==> config.mk <==
export PLATFORM = asap7
export DESIGN_NAME = multi_ch_blinker
export DESIGN_NICKNAME = d
export VERILOG_FILES = /design/src/rtl/multi_ch_blinker.sv
export SDC_FILE = /design/constraint.sdc
export NUM_CORES = 1
export LEC_CHECK = 0
export BUFFER_PORTS_ARGS = -buffer_cell BUFx2_ASAP7_75t_R
export CORE_MARGIN = 1.5
export CORE_UTILIZATION = 60
export CORNER = WC
export DETAILED_ROUTE_END_ITERATION = 7
export GPL_TIMING_DRIVEN = 0
export PLACE_DENSITY = 0.79
export SETUP_SLACK_MARGIN = 2.0
export SYNTH_ARGS = -nofsm -noshare
export SYNTH_HDL_FRONTEND = slang
export SYNTH_SLANG_ARGS = --single-unit
==> constraint.sdc <==
# times in ps, capacitances in fF
create_clock -name clk -period 1520 [get_ports clk]
set_input_delay 76 -clock clk [delete_from_list [all_inputs] [get_ports clk]]
set_output_delay 76 -clock clk [all_outputs]
set_load 1 [all_outputs]
==> src/rtl/multi_ch_blinker.sv <==
// multi_ch_blinker: NUM_CH independent programmable square-wave outputs with valid/ready config, per-channel enable, global sync; optional tick outputs under BLINKER_TICK_EN
module multi_ch_blinker #(
  parameter int NUM_CH = 4,
  parameter int CNT_W = 24,
  parameter int DEFAULT_HALF = 4194304,
  localparam int CH_W = (NUM_CH > 1) ? $clog2(NUM_CH) : 1
) (
  input  logic              clk,
  input  logic              rst,
  input  logic              cfg_valid,
  output logic              cfg_ready,
  input  logic [CH_W-1:0]   cfg_ch,
  input  logic [CNT_W-1:0]  cfg_half,
  output logic              cfg_err,
  input  logic [NUM_CH-1:0] ch_en,
  input  logic              sync,
  output logic [NUM_CH-1:0] blink_out
`ifdef BLINKER_TICK_EN
  ,
  output logic [NUM_CH-1:0] tick
`endif
);
  typedef enum logic {IDLE, APPLY} state_t;
  state_t state_q;
  logic [CH_W-1:0] cap_ch_q;
  logic [CNT_W-1:0] cap_half_q;
  logic [CNT_W-1:0] half_q [NUM_CH];
  logic [CNT_W-1:0] cnt_q [NUM_CH];
  logic [CNT_W-1:0] cnt_d [NUM_CH];
  logic [NUM_CH-1:0] out_q, out_d, tgl_d, hit, last;
  logic err_q, ch_ok;
  assign ch_ok = 32'(cap_ch_q) < NUM_CH;
  assign cfg_ready = !rst && state_q == IDLE;
  assign cfg_err = err_q;
  assign blink_out = out_q;
  always_comb begin
    for (int i = 0; i < NUM_CH; i++) begin
      hit[i] = state_q == APPLY && cap_ch_q == CH_W'(i);
      last[i] = half_q[i] == '0 || cnt_q[i] == half_q[i] - 1'b1;
      cnt_d[i] = (sync || hit[i]) ? '0 : !ch_en[i] ? cnt_q[i] : last[i] ? '0 : cnt_q[i] + 1'b1;
      tgl_d[i] = !sync && !hit[i] && ch_en[i] && last[i];
      out_d[i] = sync ? 1'b0 : out_q[i] ^ tgl_d[i];
    end
  end
  always_ff @(posedge clk) begin
    if (rst) begin
      state_q <= IDLE;
      err_q <= 1'b0;
      out_q <= '0;
      cap_ch_q <= '0;
      cap_half_q <= '0;
      for (int i = 0; i < NUM_CH; i++) begin
        cnt_q[i] <= '0;
        half_q[i] <= CNT_W'(DEFAULT_HALF);
      end
    end else begin
      out_q <= out_d;
      for (int i = 0; i < NUM_CH; i++) cnt_q[i] <= cnt_d[i];
      if (state_q == APPLY) begin
        state_q <= IDLE;
        if (ch_ok) half_q[cap_ch_q] <= cap_half_q;
        else err_q <= 1'b1;
      end else if (cfg_valid) begin
        state_q <= APPLY;
        cap_ch_q <= cfg_ch;
        cap_half_q <= cfg_half;
      end
    end
  end
`ifdef BLINKER_TICK_EN
  logic [NUM_CH-1:0] tick_q;
  assign tick = tick_q;
  always_ff @(posedge clk) tick_q <= rst ? '0 : tgl_d;
`endif
endmodule

== Yosys cells after proc, flatten, opt, wreduce, memory -nomap -nowiden ==
Memories as Yosys holds them, arrays and structs flattened.
Cells that the tools add are included.

* Output and inout bits: 6
* Memories kept: 2
* Bits in registers: 31
* Logic and storage cells: 96
* Input bits: 34
* RAM bits: 192

* Equality and inequality tests: 7
* Multiplexer cells: 26
* Add/subtract/negate cells: 8
* Reductions and logical operators: 40
* Bitwise logic cells: 9

{| class="wikitable"
|+ Memories
! name !! words !! width !! rd ports !! clocked after memory_dff !! write ports !! RTL line !! RTL
|-
| cnt_q || 4 || 24 || 4 || 0 || 4 || 28 || <nowiki>logic [CNT_W-1:0] cnt_q [NUM_CH];</nowiki>
|-
| half_q || 4 || 24 || 4 || 0 || 4 || 27 || <nowiki>logic [CNT_W-1:0] half_q [NUM_CH];</nowiki>
|}

{| class="wikitable"
|+ Operator list
! kind !! count
|-
| $mux 24 || 17
|-
| $add 24x1->24 const B || 4
|-
| $eq 24x24->1 || 4
|-
| $logic_not 24->1 || 4
|-
| $sub 24x1->24 const B || 4
|-
| $reduce_or 24->1 || 1
|-
| $logic_and 1x1->1 || 17
|-
| $logic_or 1x1->1 || 8
|-
| $mux 1 || 8
|-
| $logic_not 1->1 || 6
|-
| $eq 2x2->1 const B || 2
|-
| $or 1x1->1 || 4
|-
| $reduce_or 2->1 || 2
|-
| $xor 1x1->1 || 4
|-
| $eq 2x1->1 const B || 1
|-
| $logic_not 2->1 || 1
|-
| $mux 2 || 1
|-
| $reduce_and 2->1 || 1
|-
| $not 1->1 || 1
|}

== Logic depth before layout (Yosys ltp) ==
Gate-level depths: netlist (run 1).
An unclocked memory read counts as a cell.

* Depth after elaboration: 8
* Depth in mapped cells: 11

== Worst setup path before layout (run 1) ==
OpenSTA, ideal clock, no wires.

* Path type: reg-to-reg
* Start: mem cnt_q[0][1]
* End: mem cnt_q[0][23]
* Data required time: 1,490.5 ps
* Slack: 831.2 ps
* Stages on the path, launching flop included: 9
* Setup time: 29.5 ps
* Period minus slack after synthesis: 688.8 ps
* Arrival time: 659.3 ps
* Cell sequence: DFFHQNx1 -> OR3x1 -> OR4x1 -> OR4x1 -> OR5x1 -> OR5x1 -> OR4x1 -> XOR2x2 -> AND3x1

{| class="wikitable"
|+ RTL lines
! item !! RTL line
|-
| from (decl) || 28
|}

==> flow_metrics.tcl, run 1 <==
set metrics [dict create \
    status "complete, no violations" \
    fin_area_um2 203 \
    dieHeight_um 20.6 \
    clk_path_buf_depth 3 \
    area_growth_pct 9.07 \
    worstPathCellList "AND4x1 > BUFx2 > AND5x1 > AND4x1 > AO21x1 > AOI21x1 > OA211x2 > AOI21x1 > AND3x1 > BUFx2 > AND3x1" \
    num_rows 64 \
    grt_setup_unrepaired "no" \
    wl_m2_um 1410 \
    max_freq_ghz 1.33 \
    holdWs_ps 14.2 \
    setup_tns_ps 0 \
    avgViaCountPerCell 8.07 \
    postCtsSetupRepairBufs 0 \
    grt_start_max_net_pins 15 \
    yosysTopAreaCell "DFFHQNx1" \
    clock_latency_ps 152 \
    drt_pass1_iterations 4 \
    vias 13200 \
    r2r_setup_slack_ps 770 \
    start_util_pct 61.3 \
    tritoncts "built" \
    slowest_delay_ps 112 \
    placed_cell_area_um2 193 \
    drive_above_1_share_pct 35.7 \
    required_ps 1644 \
    ys_warn_count 1 \
    syn_area_um2 186 \
    grt_pass1_vias 11900 \
    gp_congestion 0.576 \
    whs_path_depth 4 \
    syn_nets 1421 \
    synth.area.top_cells "DFFHQNx1 35%, XNOR2x2 8.5%, OR3x1 6.0%" \
    vdd_drop_max_v 0.000719 \
    critPathLaunchType "flip-flop" \
    grt_use_total_pct 10.1 \
    hold_viol 0 \
    drtIter0Drc 386 \
    cp.arrival_ps 874 \
    skew_ps 17.5 \
    area.sequential_um2 65.0 \
    route.m4.wl_um 351 \
    min_from "ch_en[3]" \
    die_x_um 20.6 \
    synthFlopType "DFFHQNx1" \
    r2r_cells 11 \
    slowest_stage "DFFHQNx1" \
    num_io_pins 40 \
    cts_root_buf "BUFx4" \
    critPathKind "flip-flop to flip-flop" \
    fin_crit_sh_pct 49.4 \
    async_flop_share_pct 0 \
    multi_input_area_um2 110 \
    tightest_slew_ps 140 \
    synth_top_area_share_pct 35.0 \
    nNetsFinal 1521 \
    wl_per_cell_um 2.24 \
    r2r_start "half_q[2][1]$_SDFFCE_PN0P_" \
    die_area_um2 425 \
    power_density_mw_per_mm2 1510 \
    postSynthAreaPerCell_um2 0.134 \
    cts_max_level 1 \
    hpwl_um 2740 \
    finalCriticalPeriod_ps 750 \
    ys_ff_latch 223 \
    drt-total-wl_um 3670 \
    crit_fanout 10 \
    holdPathEnd "cnt_q[3][6]$_SDFFE_PP0P_" \
    fillers 1559 \
    synth_seq_area_share_pct 35.0 \
    slew_headroom_pct 56.3 \
    ys_types 34 \
    setup_viol 0 \
    total_power_uw 307 \
    overflow 0 \
    hold_path.class "input port to flip-flop" \
    port_buffers 38 \
    crit_path_end_kind "flip-flop" \
    drv_cap 0 \
    num_antenna_cells 0 \
    drc 0 \
    clk_pin_slew_ps 25 \
    m3_length_um 1830 \
    grt_pass1_wl_um 5810 \
    slew_violations 0 \
    design.core.area_um2 303 \
    cts_sinks 223 \
    final_antenna_net_count 0 \
    cts_inserted_buffers 28 \
    rr_endpoint "cnt_q[2][22]$_SDFFE_PP0P_" \
    leakage_nw 2940 \
    synth_cells 1387 \
]
==> where the power goes <==
part	internal, mW	total [mW]	switching [mW]
registers	0.140	0.143	0.00225
clock network	0.0766	0.127	0.0504
logic	0.0172	0.0367	0.0173
==> placed cells by master, fill, tap and decap left out, types with 5 or more instances in the layout <==
cell type and count:
OA21x2 17, BUFx2 185, OA211x2 45, AO21x1 25
AND5x1 29, BUFx4f 8, OR4x1 31, OR2x2 17
BUFx8 25, AND4x1 78, INVx1 75, XOR2x2 69
OR5x1 22, DFFHQNx1 223, OR3x1 127, AND3x1 102
OAI21x1 80, AOI21x1 15, NOR2x1 18, AOI211x1 5
OAI22x1 46, AND2x2 54, XNOR2x2 99, NAND2x1 82
==> logic make-up after synthesis <==
| family | synth area share (%) |
|---|---|
| xor+xnor | 14.5 |
| other cells | 0.0235 |
| simple gates | 28.5 |
| fa+ha+maj | 0.0705 |
| buf+inv | 6.00 |
| flops | 35.0 |
| compound gates | 16.0 |
==> layout make-up <==
cell class              instances  share of cell area, %
clock inverters                 3                  0.108
tie cells                       1                 0.0216
repair buffers                 70                   2.52
flip-flops and latches        223                   32.0
clock buffers                  49                   3.85
inverters                      75                   1.62
well taps                     128                   1.84
plain buffers                 108                   3.88
multi-input cells             980                   54.1
==> routing by layer <==
layer	part of all wire [%]	track usage, %	vias to the layer above
M1	-	-	5168
M2	38	24.3	7296
M3	50	20.9	670
M4	9.6	1.90	74
M5	2.1	1.57	0
M6	0	0	0
M7	0	0	-
==> synthesized netlist by cell type (15+ instances only) <==
master and instances:
OA211x2 45, NOR2x1 18, AND4x1 78, OAI21x1 80, OR5x1 22, AND2x2 54, OA21x2 17, OR3x1 127
XNOR2x2 99, INVx1 75, OR2x2 17, XOR2x2 69, DFFHQNx1 223, OAI22x1 46, AO21x1 25, AND5x1 29
NAND2x1 82, BUFx2 108, OR4x1 31, AOI21x1 15, AND3x1 102
==> worst max path at each step <==
stage                                     startpoint                         to  slack (ps)  depth (start not counted)
after floorplan             cnt_q[0][1]$_SDFFE_PP0P_  cnt_q[0][23]$_SDFFE_PP0P_         831                          8
after global placement                      ch_en[0]  cnt_q[0][23]$_SDFFE_PP0P_         780                         10
after CTS                 half_q[1][1]$_SDFFCE_PN0P_   cnt_q[1][6]$_SDFFE_PP0P_         775                         11
after global routing      half_q[1][1]$_SDFFCE_PN0P_   cnt_q[1][6]$_SDFFE_PP0P_         743                         11
final                     half_q[2][1]$_SDFFCE_PN0P_  cnt_q[2][22]$_SDFFE_PP0P_         770                         11
after detailed placement                    ch_en[0]  cnt_q[0][23]$_SDFFE_PP0P_         775                         10
==> what timing repair did <==
item | 4_1_cts | 5_1_grt
gates resized for setup | 0 | 0
endpoints found under the hold margin | 25 | 13
hold buffers | 19 | 13
==> registers in the layout, indices dropped and copies added, names as in the netlist <==
register,cells
blink_out,4
cap_ch_q,2
cap_half_q,24
half_q,96
cnt_q,96
state_q,1
==> through the flow <==
step           setup slack [ps]  util, %  cells
4_1_cts                     775     66.6   1624
2_1_floorplan               831        -   1387
3_5_place_dp                775     63.5   1553
6_report                    770     66.9   1637
3_3_place_gp                780     63.5   1553
5_1_grt                     743     66.9   1637
==> worst max-delay path: cells and delay by family (launching register included) <==
family,cells,cell delay [ps]
and+or+nand+nor,5,346
buffers and inverters,2,121
AOI/OAI and AO/OA,4,141
DFF,1,112
(Power assumes the default switching activity.)
==> run 2, diff against run 1 <==
--- a/config.mk
+++ b/config.mk
@@ -5,6 +5,7 @@
 export SDC_FILE = /design/constraint.sdc
 export NUM_CORES = 1
 export LEC_CHECK = 0
+export ABC_AREA = 1
 export BUFFER_PORTS_ARGS = -buffer_cell BUFx2_ASAP7_75t_R
 export CORE_MARGIN = 1.5
 export CORE_UTILIZATION = 60
==> constraint.sdc (replaced) <==
# times in ps, capacitances in fF
create_clock -name clk -period 730 [get_ports clk]
set_input_delay 36.5 -clock clk [delete_from_list [all_inputs] [get_ports clk]]
set_output_delay 36.5 -clock clk [all_outputs]
set_load 1 [all_outputs]
==> flow_metrics.tcl, run 2 <==
set metrics [dict create \
    ys_types 43 \
    drive_above_1_share_pct 33.8 \
    synth.area.top_cells "DFFHQNx1 27%, XOR2x2 9.6%, NAND2x1 8.1%" \
    area_growth_pct 9.11 \
    route.m4.wl_um 422 \
    wl_per_cell_um 1.99 \
    drv_cap 0 \
    die_area_um2 532 \
    finalCriticalPeriod_ps 659 \
    synth_comb_area_leader "simple AND/OR/NAND/NOR gates" \
    crit_fanout 10 \
    vdd_drop_max_v 0.00156 \
    fillers 2101 \
    multi_input_area_um2 152 \
    dieHeight_um 23.1 \
    die_x_um 23.1 \
    max_freq_ghz 1.52 \
    clk_pin_slew_ps 23 \
    postSynthAreaPerCell_um2 0.122 \
    avgViaCountPerCell 7.00 \
    drc 0 \
    hpwl_um 3650 \
    nNetsFinal 2204 \
    layout.cells.non_filler 2326 \
    grt_start_max_net_pins 14 \
    wl_m2_um 1710 \
    synth_xor_area_share_pct 12.6 \
    cts_max_level 1 \
    drtIter0Drc 285 \
    num_io_pins 40 \
    ys_ff_latch 223 \
    clock_latency_ps 151 \
    syn_nets 2017 \
    setup_slack_ps 71.4 \
    yosysTopAreaCell "DFFHQNx1" \
    setup_tns_ps 0 \
    cts_root_buf "BUFx4" \
    cts_resized 0 \
    ys_warn_count 1 \
    layout_commonest_cell "INVx1" \
    cp.arrival_ps 787 \
    highest_layer "M5" \
    synth_compound_area_share_pct 17.3 \
    num_antenna_cells 0 \
    synthFlopType "DFFHQNx1" \
    syn_area_um2 241 \
    dp_slack_ps 76.0 \
    design.core.area_um2 395 \
    power_density_mw_per_mm2 2450 \
    slew_violations 0 \
    tritoncts "built" \
    synth_fa_ha_area_share_pct 0 \
    fin_crit_sh_pct 90.2 \
    grt_pass1_wl_um 7340 \
    slew_headroom_pct 40.4 \
    skew_ps 11.7 \
    port_buffers 35 \
    num_rows 73 \
    setup_viol 0 \
    synth_common_cells "287 x INVx1, 223 x DFFHQNx1, 223 x NAND2x1, 209 x NOR2x1, 144 x XOR2x2" \
    grt_pass1_vias 15400 \
    hold_viol 0 \
    area.sequential_um2 65.0 \
    synth_most_common_cell "INVx1" \
    critPathKind "flip-flop to flip-flop" \
    gp_congestion 0.579 \
    synth-simple-area-share_pct 33.2 \
    drt-total-wl_um 4640 \
    m3_length_um 2420 \
    hold_path.class "input port to flip-flop" \
    async_flop_share_pct 0 \
    cts_inserted_buffers 29 \
    synth_top_area_share_pct 26.9 \
    vias 16300 \
    tightest_slew_ps 191 \
    cts_sinks 223 \
    required_ps 859 \
    dp.cells 2164 \
    critPathLaunchType "flip-flop" \
    final_antenna_net_count 0 \
    synth_cells 1983 \
    overflow 0 \
    drt_pass1_iterations 4 \
    crit_path_end_kind "flip-flop" \
    final_cell_mix "287 x INVx1, 275 x BUFx2, 223 x NAND2x1, 223 x DFFHQNx1, 209 x NOR2x1" \
    synth_seq_area_share_pct 26.9 \
    start_util_pct 61.1 \
    leakage_nw 3540 \
    grt_setup_unrepaired "no" \
    grt_use_total_pct 10.4 \
    clk_path_buf_depth 3 \
    reg_top3 "cnt_q (96), half_q (96), cap_half_q (24)" \
    status "complete, no violations" \
]
## run 2: cell families (layout without fill, tap and decap cells)
logic type | after synthesis | count (layout)
xor+xnor | 190 | 190
simple gates | 785 | 785
compound gates | 363 | 363
buf+inv | 421 | 618
other cells | 1 | 1
flops | 223 | 223
## run 2: power breakdown
group          switching, mW  total (mW)  internal [mW]
Combinational         0.0689       0.124         0.0524
Clock                 0.0992       0.227          0.128
Sequential           0.00394       0.295          0.291
## run 2: final timing paths
check                             start                  endpoint  slack (ps)  cells past startpoint
max          half_q[1][1]$_SDFFCE_PN0P_  cnt_q[1][7]$_SDFFE_PP0P_          71                     14
min                                 rst   half_q[3][22]$_DFFE_PP_          12                      4
max reg2reg  half_q[1][1]$_SDFFCE_PN0P_  cnt_q[1][7]$_SDFFE_PP0P_          71                     14
min reg2reg  cap_half_q[1]$_SDFFE_PP0P_    half_q[3][1]$_DFFE_PP_          85                      2
## run 2: repair_timing
item,4_1_cts,5_1_grt
setup buffers,0,0
hold buffers,106,15
endpoints found under the hold margin,69,15
## run 2: per-stage QoR
step	cell area [µm²]	utilization, %	hold slack [ps]	power [mW]
after floorplan	241	-	43.9	0.402
after global placement	248	62.9	79.7	0.417
after detailed placement	248	62.9	79.6	0.418
after CTS	262	66.4	0.365	0.646
after global routing	263	66.7	6.43	0.664
final	263	66.7	11.8	0.646
## run 2: area by class of cell
type	instances	share of cell area, %
Multi-Input combinational cell	1338	57.8
Sequential cell	223	24.7
Inverter	292	4.88
Timing Repair Buffer	156	4.32
Buffer	129	4.21
Clock buffer	40	2.39
Tap cell	146	1.62
Clock inverter	1	0.0277
Tie cell	1	0.0166
## run 2: layer usage
layer | GRT usage, % | vias up
M1 | - | 6685
M4 | 1.94 | 77
M5 | 1.41 | 0
M7 | 0 | -
M6 | 0 | 0
M2 | 23.8 | 8792
M3 | 22.7 | 719
## run 2: critical path: stages, from the launching register on
cell      delay, ps
DFFHQNx1        106
NAND2x2          44
NOR2x2           39
NAND2x2          49
NOR2x2           46
NAND2x2          47
INVx2            26
NAND3x1          32
NAND2x1          29
NAND3x1          31
NOR2x1           23
AOI21x1          20
OAI21x1          58
BUFx12f          61
NOR2x2           16
==> run 3, diff against run 2 <==
--- a/config.mk
+++ b/config.mk
@@ -8,11 +8,11 @@
 export ABC_AREA = 1
 export BUFFER_PORTS_ARGS = -buffer_cell BUFx2_ASAP7_75t_R
 export CORE_MARGIN = 1.5
-export CORE_UTILIZATION = 60
+export CORE_UTILIZATION = 64
 export CORNER = WC
 export DETAILED_ROUTE_END_ITERATION = 7
 export GPL_TIMING_DRIVEN = 0
-export PLACE_DENSITY = 0.79
+export PLACE_DENSITY = 0.83
 export SETUP_SLACK_MARGIN = 2.0
 export SYNTH_ARGS = -nofsm -noshare
 export SYNTH_HDL_FRONTEND = slang
==> flow_metrics.tcl, run 3 (same netlist as run 2, synthesis figures left out) <==
set metrics [dict create \
    status "complete, no violations" \
    p_seq_share_pct 45.7 \
    finalCriticalPeriod_ps 682 \
    cts_sinks 223 \
    cp.buffers_inverters 2 \
    drtIter0Drc 331 \
    tritoncts "built" \
    grt_use_m4_pct 2.67 \
    fin_util_pct 70.9 \
    holdWs_ps 13.0 \
    crit_fanout 10 \
    grt_pass1_vias 15600 \
    cts_root_buf "BUFx4" \
    area_growth_pct 9.16 \
    wl_per_cell_um 1.97 \
    postCtsSetupRepairBufs 0 \
    grt_use_m2_pct 23.7 \
    m3_usage_pct 24.5 \
    clk_path_buf_depth 3 \
    required_ps 858 \
    swShare_pct 27.0 \
    grt_use_total_pct 10.9 \
    critPathLaunchType "flip-flop" \
    vdd_drop_max_v 0.00141 \
    internal_power_uw 468 \
    start_util_pct 64.9 \
    slowest_delay_ps 106 \
    drive_above_1_share_pct 34.0 \
    drv_cap 0 \
    slew_headroom_pct 43.6 \
    power.switching_uw 174 \
    layout_commonest_cell "INVx1" \
    hold_viol 0 \
    grt_start_max_net_pins 14 \
    num_antenna_cells 0 \
    final_antenna_net_count 0 \
    nNetsFinal 2205 \
    max_freq_ghz 1.47 \
    power.share.combinational_pct 19.2 \
    leakage_nw 3540 \
    slowest_stage "DFFHQNx1" \
    dieHeight_um 22.4 \
    crit_path_end_kind "flip-flop" \
    fillers 1920 \
    avgViaCountPerCell 7.00 \
    power_density_mw_per_mm2 2450 \
    setup_tns_ps 0 \
    drt_pass1_iterations 4 \
    die_area_um2 503 \
    critPathKind "flip-flop to flip-flop" \
    pwr-share-clk_pct 35.1 \
    cp_common_cell "NOR2x2" \
    reg_top3 "cnt_q (96), half_q (96), cap_half_q (24)" \
    r2r_setup_slack_ps 48 \
    cp.arrival_ps 810 \
    hold_path.class "input port to flip-flop" \
    slew_violations 0 \
    grt_pass1_wl_um 7370 \
    die_x_um 22.4 \
    port_buffers 35 \
    hpwl_um 3620 \
    clock_latency_ps 152 \
    cts_max_level 1 \
    setup_viol 0 \
    gp_congestion 0.593 \
    grt_busiest_layer "M3" \
    worst_path_dominant_cell_family "simple AND/OR/NAND/NOR gates" \
    cts_inserted_buffers 28 \
    fin_crit_sh_pct 93.4 \
    overflow 0 \
    tightest_slew_ps 180 \
    clk_pin_slew_ps 24 \
    worstPathCellList "NAND2x2 > NOR2x2 > NAND2x2 > NOR2x2 > NAND2x2 > NOR2x2 > NAND2x1 > NAND2x1 > NAND3x1 > NOR2x1 > AOI21x1 > OAI21x1 > BUFx12f > NOR2x2 > BUFx2" \
    design.core.area_um2 372 \
    drc 0 \
    vias 16300 \
    num_rows 71 \
    drt-total-wl_um 4590 \
    grt_setup_unrepaired "no" \
    skew_ps 11.2 \
    num_io_pins 40 \
    final_cell_mix "287 x INVx1, 281 x BUFx2, 223 x NAND2x1, 223 x DFFHQNx1, 209 x NOR2x1" \
]
-- run 3: changes by cell type in the layout (fill, tap and decap cells not counted) --
cell and change:
BUFx24 -1, BUFx2 +6, BUFx4f +2
-- run 3: worst paths after layout --
path | cells past startpoint | to | from
worst max-delay path | 15 | cnt_q[1][0]$_SDFFE_PP0P_ | half_q[1][1]$_SDFFCE_PN0P_
worst min-delay path | 4 | half_q[3][22]$_DFFE_PP_ | rst
worst max register to register | 15 | cnt_q[1][0]$_SDFFE_PP0P_ | half_q[1][1]$_SDFFCE_PN0P_
worst min register to register | 2 | half_q[3][17]$_DFFE_PP_ | cap_half_q[17]$_SDFFE_PP0P_
-- run 3: worst register-to-register path, delay by kind of cell (launching register included) --
family,cells,stage delay [ps]
compound gates,2,76
simple gates,11,390
buf+inv,2,87
flops,1,106
-- run 3: layer usage --
layer,routed length [µm],vias up,share of wire [%]
M1,-,6692,-
M2,1620,8789,35
M3,2420,745,53
M4,484,66,11
M5,69,0,1.5
M6,0,0,0
M7,0,-,0
-- run 3: power by group through the flow --
stage	Combinational [mW]	Clock [mW]	Sequential (mW)
floorplan	0.0981	0	0.304
global placement	0.112	0	0.305
detailed placement	0.113	0	0.305
CTS	0.122	0.227	0.295
global route	0.128	0.239	0.295
finish	0.124	0.227	0.295
-- run 3: layout make-up --
type / count / area, µm² / area share [%]
multi-input cells: 1338 / 152 / 57.8
flip-flops and latches: 223 / 65.0 / 24.7
inverters: 292 / 12.9 / 4.88
repair buffers: 158 / 11.5 / 4.37
plain buffers: 129 / 11.1 / 4.21
clock buffers: 45 / 6.37 / 2.42
well taps: 142 / 4.14 / 1.57
clock inverters: 1 / 0.0729 / 0.0277
tie cells: 1 / 0.0437 / 0.0166
-- run 3: stage by stage --
step	worst slack (ps)	instance area [µm²]	std cells	power (mW)
finish	47.9	263	2329	0.646
detailed placement	79.7	248	2160	0.418
CTS	46.9	263	2324	0.645
global placement	85.5	248	2160	0.417
global route	15.3	263	2329	0.663
floorplan	140	241	1983	0.402
-- run 3: what timing repair did --
item	CTS	global route
gates resized for setup	0	0
hold endpoints to repair	74	5
setup endpoints to repair	0	0
hold buffers	118	5
